$ cat src/rtl/eq_serial_ctrl.sv
// Bit-serial equality sequencer: time-shares one external 1-bit XNOR cell
// across WIDTH-bit operands, LSB first, reporting eq and the lowest mismatch index.
//
// state  | meaning
// S_IDLE | waiting for start; operands captured on an accepted start
// S_RUN  | one bit pair presented to the eq cell per cycle
// S_DONE | one-cycle done pulse, eq/first_mis valid
module eq_serial_ctrl #(
    parameter int WIDTH      = 8,
    parameter bit EARLY_EXIT = 1'b1
) (
    input  logic                     clk,
    input  logic                     rst_n,
    input  logic                     start,
    input  logic [WIDTH-1:0]         a,
    input  logic [WIDTH-1:0]         b,
    output logic                     cmp_b1,
    output logic                     cmp_b2,
    input  logic                     cmp_out,
    output logic                     busy,
    output logic                     done,
    output logic                     eq,
    output logic [$clog2(WIDTH)-1:0] first_mis
);

    localparam int            IW       = $clog2(WIDTH);
    localparam logic [IW-1:0] LAST_IDX = IW'(WIDTH - 1);

    typedef enum logic [1:0] {S_IDLE, S_RUN, S_DONE} state_t;

    state_t          state;
    logic [WIDTH-1:0] sa;
    logic [WIDTH-1:0] sb;
    logic [IW-1:0]   idx;
    logic            mis_found;
    logic [IW-1:0]   mis_idx;
    logic            mis_found_next;
    logic [IW-1:0]   mis_idx_next;
    logic            run_last;

    // The cell result is only meaningful while RUN presents a bit pair.
    assign cmp_b1 = (state == S_RUN) ? sa[0] : 1'b0;
    assign cmp_b2 = (state == S_RUN) ? sb[0] : 1'b0;

    // Only the first mismatch is recorded; later ones leave the index alone.
    assign mis_found_next = mis_found | ~cmp_out;
    assign mis_idx_next   = (!mis_found && !cmp_out) ? idx : mis_idx;
    assign run_last       = (idx == LAST_IDX) || (EARLY_EXIT && !cmp_out);

    always_ff @(posedge clk or negedge rst_n) begin
        if (!rst_n) begin
            state     <= S_IDLE;
            sa        <= '0;
            sb        <= '0;
            idx       <= '0;
            mis_found <= 1'b0;
            mis_idx   <= '0;
            busy      <= 1'b0;
            done      <= 1'b0;
            eq        <= 1'b0;
            first_mis <= '0;
        end else begin
            case (state)
                S_IDLE: begin
                    done <= 1'b0;
                    if (start) begin
                        sa        <= a;
                        sb        <= b;
                        idx       <= '0;
                        mis_found <= 1'b0;
                        mis_idx   <= '0;
                        busy      <= 1'b1;
                        state     <= S_RUN;
                    end
                end
                S_RUN: begin
                    sa        <= sa >> 1;
                    sb        <= sb >> 1;
                    mis_found <= mis_found_next;
                    mis_idx   <= mis_idx_next;
                    if (run_last) begin
                        // Results land together with the done pulse.
                        done      <= 1'b1;
                        eq        <= ~mis_found_next;
                        first_mis <= mis_idx_next;
                        state     <= S_DONE;
                    end else begin
                        idx <= idx + IW'(1);
                    end
                end
                S_DONE: begin
                    done  <= 1'b0;
                    busy  <= 1'b0;
                    state <= S_IDLE;
                end
                default: begin
                    done  <= 1'b0;
                    busy  <= 1'b0;
                    state <= S_IDLE;
                end
            endcase
        end
    end

endmodule

$ cat config.mk
export PLATFORM = ihp-sg13g2
export DESIGN_NAME = eq_serial_ctrl
export DESIGN_NICKNAME = d
export VERILOG_FILES = /design/src/rtl/eq_serial_ctrl.sv
export SDC_FILE = /design/constraint.sdc
export NUM_CORES = 1
export LEC_CHECK = 0
export BUFFER_PORTS_ARGS = -buffer_cell sg13g2_buf_1
export CAP_MARGIN = 20
export CORE_MARGIN = 20
export CORE_UTILIZATION = 50
export DETAILED_ROUTE_END_ITERATION = 6
export PLACE_DENSITY = 0.8
export SYNTH_ARGS = -nofsm -noshare
export SYNTH_HDL_FRONTEND = slang
export SYNTH_SLANG_ARGS = --single-unit
$ cat constraint.sdc
create_clock -name clk -period 1 [get_ports clk]
set_clock_uncertainty 0.15 [all_clocks]
set_input_delay 0.2 -clock clk [delete_from_list [all_inputs] [get_ports clk]]
set_output_delay 0.2 -clock clk [all_outputs]
set_load 0.03 [all_outputs]
$ cat ihp-sg13g2_excerpts/config.mk
# Some lines of ihp-sg13g2/config.mk
# A value set with ?= is a default, which the design's own settings replace.
export DONT_USE_CELLS += \
sg13g2_lgcp_1 \
sg13g2_sighold \
sg13g2_slgcp_1 \
sg13g2_dfrbp_2
export CORE_MARGIN ?= 17.5
export PLACE_DENSITY ?= 0.65
export MIN_ROUTING_LAYER    ?= Metal2
export MAX_ROUTING_LAYER    ?= Metal5
$ cat ihp-sg13g2_excerpts/tech.lef
# Some lines of ihp-sg13g2/lef/sg13g2_tech.lef
LAYER Metal2
  TYPE ROUTING ;
  DIRECTION VERTICAL ;
  PITCH 0.48 ;
  WIDTH 0.20 ;
END Metal2
LAYER Metal3
  TYPE ROUTING ;
  DIRECTION HORIZONTAL ;
  PITCH 0.42 ;
  WIDTH 0.20 ;
END Metal3
LAYER Metal4
  TYPE ROUTING ;
  DIRECTION VERTICAL ;
  PITCH 0.48 ;
  WIDTH 0.20 ;
END Metal4
LAYER Metal5
  TYPE ROUTING ;
  DIRECTION HORIZONTAL ;
  PITCH 0.42 ;
  WIDTH 0.20 ;
END Metal5
# Some lines of ihp-sg13g2/lef/sg13g2_stdcell.lef
SITE CoreSite
  CLASS CORE ;
  SIZE 0.48 BY 3.78 ;
END CoreSite
$ cat ihp-sg13g2_excerpts/setRC.tcl
# Some lines of ihp-sg13g2/setRC.tcl
# Resistance in kohm and capacitance in pF, per um of wire. Final timing uses extracted values instead.
set_layer_rc -layer Metal2 -resistance 2.53519E-03 -capacitance 1.69121E-04
set_layer_rc -layer Metal3 -resistance 1.54329E-03 -capacitance 1.82832E-04
set_layer_rc -layer Metal4 -resistance 6.31424E-04 -capacitance 1.66454E-04
set_layer_rc -layer Metal5 -resistance 6.84051E-04 -capacitance 8.57431E-05
set_wire_rc -signal -resistance 2.07259E-03 -capacitance 1.73072E-04
set_wire_rc -clock -resistance 2.48603E-03 -capacitance 1.44812E-04
$ cat ihp-sg13g2_excerpts/cells.lib
/* Parts of the Liberty data used for synthesis and timing (excerpt, values as in the source). It
   holds, for a selection of cell families, the type with the most total area after synthesis (run
   1). Some cells of the worst setup path after layout (run 1) are included. Delay tables are given
   for some arcs of that path, cut to the rows and columns near its slews and loads. Of an arc's
   conditions, only those that set its delay on the path are kept. The other tables are samples, cut
   to their first index points. Other cells, attributes and tables are omitted. */
/* ihp-sg13g2/lib/sg13g2_stdcell_typ_1p20V_25C.lib */
library (sg13g2_stdcell_typ_1p20V_25C) {
  delay_model : table_lookup;
  capacitive_load_unit (1,pf);
  leakage_power_unit : "1pW";
  time_unit : "1ns";
  voltage_unit : "1V";
  nom_temperature : 25;
  nom_voltage : 1.2;
  operating_conditions (sg13g2_stdcell_typ_1p20V_25C) {
    process : 1;
    temperature : 25;
    voltage : 1.2;
  }
  lu_table_template (TIMING_DELAY_7x7ds1) {
    variable_1 : input_net_transition;
    variable_2 : total_output_net_capacitance;
  }
  power_lut_template (passive_POWER_7x1ds1) {
    variable_1 : input_transition_time;
  }
  cell (sg13g2_a21oi_2) {
    area : 14.5152;
    pin (Y) {
      direction : "output";
      function : "!((A1*A2)+B1)";
      timing () {
        related_pin : "A2";
        timing_sense : negative_unate;
        timing_type : combinational;
        cell_rise (TIMING_DELAY_7x7ds1) {
          index_1 ("0.0186, 0.0966, 0.174");
          index_2 ("0.001, 0.0468");
          values ( \
            "0.0509954, 0.185723", \
            "0.0785486, 0.218856", \
            "0.0945351, 0.246691" \
          );
        }
      }
    }
    pin (A1) {
      direction : "input";
      capacitance : 0.00581304;
    }
    pin (A2) {
      direction : "input";
      capacitance : 0.00608028;
    }
    pin (B1) {
      direction : "input";
      capacitance : 0.00564011;
    }
  }
  cell (sg13g2_buf_1) {
    area : 7.2576;
    pin (X) {
      direction : "output";
      function : "A";
      timing () {
        related_pin : "A";
        timing_sense : positive_unate;
        timing_type : combinational;
        cell_rise (TIMING_DELAY_7x7ds1) {
          index_1 ("0.0186, 0.0966, 0.174");
          index_2 ("0.001, 0.0234");
          values ( \
            "0.0497009, 0.115315", \
            "0.0829743, 0.149228", \
            "0.103788, 0.170779" \
          );
        }
      }
    }
    pin (A) {
      direction : "input";
      capacitance : 0.00226339;
    }
  }
  cell (sg13g2_buf_16) {
    area : 45.36;
    cell_leakage_power : 1385.39;
    pin (X) {
      direction : "output";
      function : "A";
    }
    pin (A) {
      direction : "input";
      capacitance : 0.0170499;
    }
  }
  cell (sg13g2_buf_2) {
    area : 9.072;
    pin (X) {
      direction : "output";
      function : "A";
      timing () {
        related_pin : "A";
        timing_sense : positive_unate;
        timing_type : combinational;
        cell_rise (TIMING_DELAY_7x7ds1) {
          index_1 ("0.0186, 0.0966");
          index_2 ("0.001, 0.0468");
          values ( \
            "0.0560683, 0.126202", \
            "0.0935084, 0.164723" \
          );
        }
      }
    }
    pin (A) {
      direction : "input";
      capacitance : 0.00261926;
    }
  }
  cell (sg13g2_dfrbpq_1) {
    area : 48.9888;
    cell_leakage_power : 510.516;
    pin (Q) {
      direction : "output";
      function : "IQ";
    }
    pin (CLK) {
      direction : "input";
      capacitance : 0.00276968;
      internal_power () {
        rise_power (passive_POWER_7x1ds1) {
          index_1 ("0.0186, 0.0966, 0.174");
          values ( \
            "0.0110468, 0.0106605, 0.0106869" \
          );
        }
      }
    }
    pin (D) {
      direction : "input";
      capacitance : 0.00141962;
    }
    pin (RESET_B) {
      direction : "input";
      capacitance : 0.00508666;
    }
    ff (IQ,IQN) {
      clear : "RESET_B'";
      clocked_on : "CLK";
      next_state : "D";
    }
  }
  cell (sg13g2_dfrbpq_2) {
    area : 50.8032;
    pin (Q) {
      direction : "output";
      function : "IQ";
      timing () {
        related_pin : "CLK";
        timing_sense : non_unate;
        timing_type : rising_edge;
        cell_rise (TIMING_DELAY_7x7ds1) {
          index_1 ("0.0186, 0.0966");
          index_2 ("0.001, 0.0468, 0.078");
          values ( \
            "0.167479, 0.239245, 0.282804", \
            "0.205028, 0.276785, 0.320311" \
          );
        }
      }
    }
    pin (CLK) {
      direction : "input";
      capacitance : 0.00277906;
    }
    pin (D) {
      direction : "input";
      capacitance : 0.00142328;
    }
    pin (RESET_B) {
      direction : "input";
      capacitance : 0.00513072;
    }
    ff (IQ,IQN) {
      clear : "RESET_B'";
      clocked_on : "CLK";
      next_state : "D";
    }
  }
  cell (sg13g2_inv_2) {
    area : 7.2576;
    pin (Y) {
      direction : "output";
      function : "!(A)";
      timing () {
        related_pin : "A";
        timing_sense : negative_unate;
        timing_type : combinational;
        cell_fall (TIMING_DELAY_7x7ds1) {
          index_1 ("0.0186, 0.0966, 0.174");
          index_2 ("0.001, 0.0468");
          values ( \
            "0.0173028, 0.0716669", \
            "0.0342181, 0.117249", \
            "0.0429622, 0.15119" \
          );
        }
      }
    }
    pin (A) {
      direction : "input";
      capacitance : 0.00567488;
    }
  }
  cell (sg13g2_mux2_1) {
    area : 18.144;
    cell_leakage_power : 246.339;
    pin (X) {
      direction : "output";
      function : "(!S*A0)+(S*A1)";
      timing () {
        related_pin : "S";
        timing_sense : negative_unate;
        timing_type : combinational;
        when : "(A0 * !A1)";
        cell_fall (TIMING_DELAY_7x7ds1) {
          index_1 ("0.0186, 0.0966");
          index_2 ("0.001, 0.0234");
          values ( \
            "0.138607, 0.204684", \
            "0.171992, 0.237997" \
          );
        }
      }
    }
    pin (A0) {
      direction : "input";
      capacitance : 0.00278055;
    }
    pin (A1) {
      direction : "input";
      capacitance : 0.00288461;
    }
    pin (S) {
      direction : "input";
      capacitance : 0.00505031;
    }
  }
  cell (sg13g2_o21ai_1) {
    area : 9.072;
    cell_leakage_power : 126.64;
    pin (Y) {
      direction : "output";
      function : "!((A1+A2)*B1)";
    }
    pin (A1) {
      direction : "input";
      capacitance : 0.00337155;
    }
    pin (A2) {
      direction : "input";
      capacitance : 0.0033406;
    }
    pin (B1) {
      direction : "input";
      capacitance : 0.00320963;
    }
  }
}
The excerpt's cells in the synthesized netlist (run 1)
Instances and area
  dfrbpq_1: number 31, area 1518.7 sq um
  mux2_1: number 24, area 435.5 sq um
  o21ai_1: number 11, area 99.8 sq um
  buf_16: number 2, area 90.7 sq um
  a21oi_2: number 2, area 29.0 sq um
  buf_1: number 1, area 7.3 sq um
  other types (13): number 56, area 558.7 sq um
  all cells: number 127, area 2739.6 sq um

Worst setup path after layout (run 1), arc by arc
Loads are pin plus wire capacitance. Wire resistance can move a delay away from a plain table lookup.
Start of the path
  kind: reg2reg
  launch clock arrival: 0.2167 ns
Arcs
  dfrbpq_2: arc CLK to Q, edge in and out rise to rise, wire delay to the input 0.0000 ns, slew at the input 0.0368 ns, fanout 2, output load 0.0083 pF, cell delay 0.1877 ns, arrival at the output 0.4044 ns
  buf_1: arc A to X, edge in and out rise to rise, wire delay to the input 0.0001 ns, slew at the input 0.0319 ns, fanout 3, output load 0.0182 pF, cell delay 0.1057 ns, arrival at the output 0.5102 ns
  inv_2: arc A to Y, edge in and out rise to fall, wire delay to the input 0.0002 ns, slew at the input 0.0817 ns, fanout 3, output load 0.0163 pF, cell delay 0.0567 ns, arrival at the output 0.5672 ns
  a21oi_2: arc A2 to Y, edge in and out fall to rise, wire delay to the input 0.0002 ns, slew at the input 0.0408 ns, fanout 4, output load 0.0156 pF, cell delay 0.1022 ns, arrival at the output 0.6696 ns
  buf_2: arc A to X, edge in and out rise to rise, wire delay to the input 0.0001 ns, slew at the input 0.0914 ns, fanout 1, output load 0.0158 pF, cell delay 0.1139 ns, arrival at the output 0.7835 ns
  buf_8: arc A to X, edge in and out rise to rise, wire delay to the input 0.0003 ns, slew at the input 0.0446 ns, fanout 8, output load 0.0517 pF, cell delay 0.0881 ns, arrival at the output 0.8719 ns
  mux2_1: arc S to X, edge in and out rise to fall, wire delay to the input 0.0009 ns, slew at the input 0.0385 ns, fanout 1, output load 0.0060 pF, cell delay 0.1619 ns, arrival at the output 1.0347 ns
End of the path
  arrival: 1.0348 ns
  required time: 0.9542 ns
  slack: -0.0806 ns

==> results of run 1 <==
==> power by group <==
part / switching [uW] / total, uW / internal (uW)
clock network: 296 / 695 / 398
logic: 760 / 1750 / 993
registers: 167 / 2600 / 2430
==> through the flow <==
stage,hold slack (ns),setup TNS (ns),std cells
6_report,0.0480,-1.46,198
3_3_place_gp,0.122,-0.0864,177
4_1_cts,0.0432,-1.05,196
2_1_floorplan,0.127,-0.342,127
5_1_grt,0.0514,-2.91,198
3_5_place_dp,0.125,-0.459,177
==> worst min-delay path by stage <==
stage,endpoint,cells after the start,startpoint
after floorplan,sb[7]$_DFFE_PN0P_,2,sb[7]$_DFFE_PN0P_
after global placement,busy$_DFFE_PN0P_,2,busy$_DFFE_PN0P_
after detailed placement,busy$_DFFE_PN0P_,2,busy$_DFFE_PN0P_
after CTS,sb[7]$_DFFE_PN0P_,3,b[7]
after global routing,sb[7]$_DFFE_PN0P_,3,b[7]
final,sb[7]$_DFFE_PN0P_,3,b[7]
==> per-layer routing <==
metal	routed length, um	share of wire (%)	vias up	GRT usage (%)
Metal1	-	-	601	-
Metal2	2460	56	479	14.1
Metal3	1890	43	16	8.09
Metal4	71	1.6	0	0
Metal5	0	0	-	0
==> what timing repair did <==
action	CTS	global route
hold buffers	0	0
resized for setup	16	4
pin swaps	3	3
setup buffers	3	3
setup endpoints to repair	15	27
endpoints found under the hold margin	0	0
==> sequential cells by signal, summed over array words and instances, names as in the netlist <==
name	cells
sb	8
state	2
mis_found	1
sa	8
done	1
busy	1
idx	3
eq	1
first_mis	3
mis_idx	3
==> cell usage after synthesis (2+ instances only) <==
cell      instances  area [um^2]
a22oi_1           3         32.5
nor2_1           10         72.6
and2_1            3         27.2
a21oi_1           8         72.6
nor2b_1           3         27.2
a21oi_2           2         29.0
mux2_2            6          120
nand2_1           7         50.8
mux2_1           24          435
inv_1             8         43.5
o21ai_1          11         99.8
dfrbpq_1         31         1520
buf_16            2         90.7
nand3_1           3         27.2
buf_8             2         47.2
==> final cells by class <==
class / count / area, um^2
clock buffer: 15 / 174
clock inverter: 1 / 5.44
fill: 225 / 1640
sequential: 31 / 1520
inverter: 8 / 45.4
multi-input combinational: 83 / 1040
timing repair buffer: 60 / 572
==> worst min-delay path, cell delays in order <==
cell	delay (ns)
buf_1	0.05
a22oi_1	0.07
o21ai_1	0.06
==> cells in the final DEF (no fill, tap or decap) <==
| cell | netlist | layout |
|---|---|---|
| a21o_1 | 1 | 1 |
| a21oi_1 | 8 | 8 |
| a21oi_2 | 2 | 2 |
| a22oi_1 | 3 | 3 |
| and2_1 | 3 | 2 |
| and2_2 | 0 | 1 |
| buf_1 | 1 | 50 |
| buf_2 | 0 | 8 |
| buf_4 | 0 | 10 |
| buf_8 | 2 | 7 |
| dfrbpq_1 | 31 | 29 |
| dfrbpq_2 | 0 | 2 |
| inv_1 | 8 | 8 |
| inv_2 | 0 | 1 |
| mux2_1 | 24 | 24 |
| mux2_2 | 6 | 6 |
| nand2_1 | 7 | 7 |
| nand2b_2 | 1 | 1 |
| nand3_1 | 3 | 3 |
| nor2_1 | 10 | 9 |
| nor2_2 | 1 | 2 |
| nor2b_1 | 3 | 2 |
| nor2b_2 | 0 | 1 |
| o21ai_1 | 11 | 11 |
==> kinds of logic after synthesis <==
| kind of cell | after synthesis | share of synthesized area [%] |
|---|---|---|
| AO/OA/AOI/OAI | 25 | 9.00 |
| buffers and inverters | 13 | 6.89 |
| flip-flops | 31 | 55.4 |
| multiplexers | 30 | 20.3 |
| AND/OR/NAND/NOR | 28 | 8.41 |
==> results.json, run 1 <==
{
  "power.total_uw": 5040,
  "design_area_um2": 3360,
  "timing.fmax_ghz": 0.925,
  "synth_cells": 127,
  "cp.buffers_inverters": 4,
  "placed_area_um2": 3060,
  "antenna_found_initial": 0,
  "start_util_pct": 54.8,
  "p_leak_uw": 0.129,
  "ys_seq_area_share_pct": 55.4,
  "grt_pass1_vias": 1220,
  "area_growth_pct": 22.6,
  "clock_latency_ns": 0.22,
  "wl_um": 4420,
  "violations": "negative setup slack",
  "die_h_um": 114,
  "fp.coreArea_um2": 5000,
  "fin_util_pct": 67.2,
  "worstSetupPathType": "reg -> reg",
  "setup.worst_path.end": "sb[3]$_DFFE_PN0P_",
  "fin_nets": 213,
  "boundaryPins": 28,
  "setup.worst_path.end_class": "flop",
  "vias": 1096,
  "tightestPinTransition_ns": 0.161,
  "htree_levels": 3,
  "ys_ff_latch": 31,
  "crit_path_max_incr_delay_ns": 0.19,
  "place.gp.congestion": 0.505,
  "clockBufferDepth": 2,
  "peakVddDrop_mv": 7.83,
  "slowest_stage": "dfrbpq_2",
  "cp_num_cells": 6,
  "r2r_slack_ns": -0.08,
  "ys_types": 19,
  "crit_chain": "buf_1 -> inv_2 -> a21oi_2 -> buf_2 -> buf_8 -> mux2_1",
  "crit_family": "buffers and inverters",
  "drv_fanout": 0,
  "hold_viol_final": 0,
  "run_status": "finished with violations",
  "avgSynthCellArea_um2": 21.6,
  "wl_per_cell_um": 22.3,
  "dp_slack_ns": -0.0566,
  "grtUsageTotal_pct": 5.36,
  "drtIter0Drc": 28,
  "taps": 0,
  "antenna_cells": 0,
  "drc": 0,
  "rsz0062_at_grt": "yes",
  "relSlewSlack_pct": 93.6,
  "die_area_um2": 13000,
  "synth_top_flop_cell": "dfrbpq_1",
  "drv_slew": 0,
  "min_period_over_period_pct": 108,
  "finalSetupViolations": 27,
  "grt_max_degree": 9,
  "clk_pin_slew_ns": 0.04,
  "hold_path.class": "in -> reg",
  "drv.max_cap_violation_count": 0,
  "portBuffers": 27,
  "antenna_left": 0,
  "cts_sinks": 31,
  "layout_min_cycle_time_ns": 1.08,
  "hpwl_um": 3330,
  "rows": 18,
  "start_kind": "flop",
  "fin_ws_ns": -0.0806,
  "cts_tree": "done",
  "worstPathMaxFanout": 8,
  "first_pass_iters": 4,
  "syn-num-nets": 147,
  "grt_pass1_wl_um": 7270,
  "cts_made_buffers": 9,
  "r2r-start": "state[0]$_DFFE_PN0P_",
  "reg2regPathDepth": 6,
  "critical_path_arrival_ns": 1.03,
  "netlist_area_um2": 2740,
  "required_ns": 0.95,
  "reg2reg_to": "sb[3]$_DFFE_PN0P_",
  "gr-total-overflow": 0,
  "dieWidth_um": 114,
  "power_density_nw_per_um2": 1500,
  "yosysWarnings": 1,
  "drive_above_1_share_pct": 20.7,
  "root_buffer": "buf_4",
  "routed_via_density": 5.54,
  "worstSetupStartpoint": "state[0]$_DFFE_PN0P_"
}
No activity file was read; power rests on OpenSTA's default activity.
==> run 2, diff against run 1 <==
--- a/config.mk
+++ b/config.mk
@@ -8,9 +8,9 @@
 export BUFFER_PORTS_ARGS = -buffer_cell sg13g2_buf_1
 export CAP_MARGIN = 20
 export CORE_MARGIN = 20
-export CORE_UTILIZATION = 50
+export CORE_UTILIZATION = 59
 export DETAILED_ROUTE_END_ITERATION = 6
-export PLACE_DENSITY = 0.8
+export PLACE_DENSITY = 0.88
 export SYNTH_ARGS = -nofsm -noshare
 export SYNTH_HDL_FRONTEND = slang
 export SYNTH_SLANG_ARGS = --single-unit
==> constraint.sdc (replaced) <==
create_clock -name clk -period 1.3 [get_ports clk]
set_clock_uncertainty 0.15 [all_clocks]
set_input_delay 0.26 -clock clk [delete_from_list [all_inputs] [get_ports clk]]
set_output_delay 0.26 -clock clk [all_outputs]
set_load 0.03 [all_outputs]
==> results.json, run 2 (same netlist as run 1, synthesis figures left out) <==
{
  "run_status": "finished, final reports clean",
  "comb_power_share_pct": 32.4,
  "hold_viol_final": 0,
  "setup.worst_path.end_class": "flop",
  "fp.coreArea_um2": 4350,
  "cts-hold-fix-buffers": 0,
  "drv_fanout": 0,
  "stdcell_count": 171,
  "clock_latency_ns": 0.22,
  "hpwl_um": 3510,
  "boundaryPins": 28,
  "drive_above_1_share_pct": 14.0,
  "routed_via_density": 6.04,
  "grtUsagemetal4_pct": 0,
  "setup.worst_path.end": "sb[5]$_DFFE_PN0P_",
  "wl_um": 4380,
  "root_buffer": "buf_2",
  "antenna_left": 0,
  "portBuffers": 27,
  "start_util_pct": 63.0,
  "r2r_slack_ns": 0.09,
  "grt_use_metal3_pct": 8.46,
  "grtUsageTotal_pct": 5.68,
  "htree_levels": 3,
  "tns_ns": 0,
  "vias": 1033,
  "clk_pin_slew_ns": 0.05,
  "power.total_uw": 3480,
  "reg2regPathDepth": 4,
  "hold_ws_ns": 0.0920,
  "dp_slack_ns": 0.0952,
  "reg2reg_to": "sb[5]$_DFFE_PN0P_",
  "start_kind": "flop",
  "antenna_found_initial": 0,
  "grt_pass1_wl_um": 7140,
  "cts_sinks": 31,
  "drv_slew": 0,
  "grt_pass1_vias": 1093,
  "p_leak_uw": 0.103,
  "worstSetupPathType": "reg -> reg",
  "clockPowerShare_pct": 9.5,
  "drtIter0Drc": 71,
  "required_ns": 1.25,
  "critical_path_arrival_ns": 1.17,
  "fin_ws_ns": 0.0875,
  "hold_path.class": "in -> reg",
  "die_h_um": 108,
  "wl_per_cell_um": 25.6,
  "grt_max_degree": 9,
  "power.internal_uw": 2590,
  "pwr-share-seq_pct": 58.2,
  "min_period_over_period_pct": 93.3,
  "finalSetupViolations": 0,
  "p_switching_uw": 890,
  "p_sw_share_pct": 25.6,
  "die_area_um2": 11700,
  "r2r-start": "state[1]$_DFFE_PN0P_",
  "fin_nets": 192,
  "grt_use_metal2_pct": 15.1,
  "timing.fmax_ghz": 0.825,
  "top_usage_layer": "Metal2",
  "clockBufferDepth": 2,
  "dieWidth_um": 108,
  "final_common_cell": "buf_1",
  "layout_min_cycle_time_ns": 1.21,
  "drc": 0,
  "relSlewSlack_pct": 90.9,
  "largestRegisters": "sa (8), sb (8)",
  "place_inst": 160,
  "worstSetupStartpoint": "state[1]$_DFFE_PN0P_",
  "drv.max_cap_violation_count": 0,
  "first_pass_iters": 4,
  "power_density_nw_per_um2": 1160,
  "area_growth_pct": 9.14,
  "cts_made_buffers": 9,
  "antenna_cells": 0,
  "cts_tree": "done",
  "tightestPinTransition_ns": 0.227,
  "rows": 17,
  "worstPathMaxFanout": 8,
  "rsz0062_at_grt": "no",
  "fillers": 199,
  "place.gp.congestion": 0.495,
  "taps": 0,
  "gr-total-overflow": 0,
  "peakVddDrop_mv": 10.4,
  "final_cell_mix": "buf_1, dfrbpq_1, mux2_1, o21ai_1, buf_2"
}
-- run 2: cell types whose count changed in the layout (fill, tap and decap cells not counted), sizes merged --
cell,change
buf,-27
-- run 2: per-stage QoR --
step	utilization, %	instance area [um^2]
2_1_floorplan	-	2740
3_3_place_gp	66.4	2890
3_5_place_dp	66.4	2890
4_1_cts	68.5	2980
5_1_grt	68.8	2990
6_report	68.8	2990
-- run 2: final cells by class --
class                           instances  area [um^2]  area share [%]
Clock buffer                            9         81.6            2.73
Inverter                                8         43.5            1.46
Timing Repair Buffer                   39          303            10.1
Multi-Input combinational cell         83         1040            34.6
Sequential cell                        31         1520            50.8
Clock inverter                          1         5.44           0.182
-- run 2: worst min path at each step --
stage	to	cells after the start	slack [ns]	startpoint
2_1_floorplan	sb[7]$_DFFE_PN0P_	2	0.13	sb[7]$_DFFE_PN0P_
3_3_place_gp	busy$_DFFE_PN0P_	2	0.12	busy$_DFFE_PN0P_
3_5_place_dp	busy$_DFFE_PN0P_	2	0.13	busy$_DFFE_PN0P_
4_1_cts	busy$_DFFE_PN0P_	3	0.08	start
5_1_grt	busy$_DFFE_PN0P_	3	0.07	start
6_report	busy$_DFFE_PN0P_	3	0.09	start
-- run 2: repair_timing --
item	CTS	global route
pin swaps	0	0
gates resized for setup	3	1
setup endpoints to repair	2	2
hold endpoints to repair	0	0
setup buffers	0	1
-- run 2: power by group through the flow --
| stage | sequential (uW) | combinational [uW] | clock (uW) |
|---|---|---|---|
| final | 2030 | 1130 | 330 |
| after global routing | 2060 | 1230 | 387 |
| after CTS | 2030 | 1130 | 342 |
| after detailed placement | 2050 | 1110 | 0 |
| after global placement | 2030 | 1060 | 0 |
| after floorplan | 2080 | 912 | 0 |
-- run 2: metal layers --
metal	up-vias	wire [um]	part of all wire, %
Metal3	21	1800	41
Metal5	-	0	0
Metal4	0	123	2.8
Metal2	461	2450	56
Metal1	551	-	-
-- run 2: worst max-delay path, stage by stage, from the launching register on --
cell and delay (ns):
dfrbpq_1 0.21, nand2b_2 0.15, buf_1 0.23, mux2_2 0.23, mux2_1 0.12
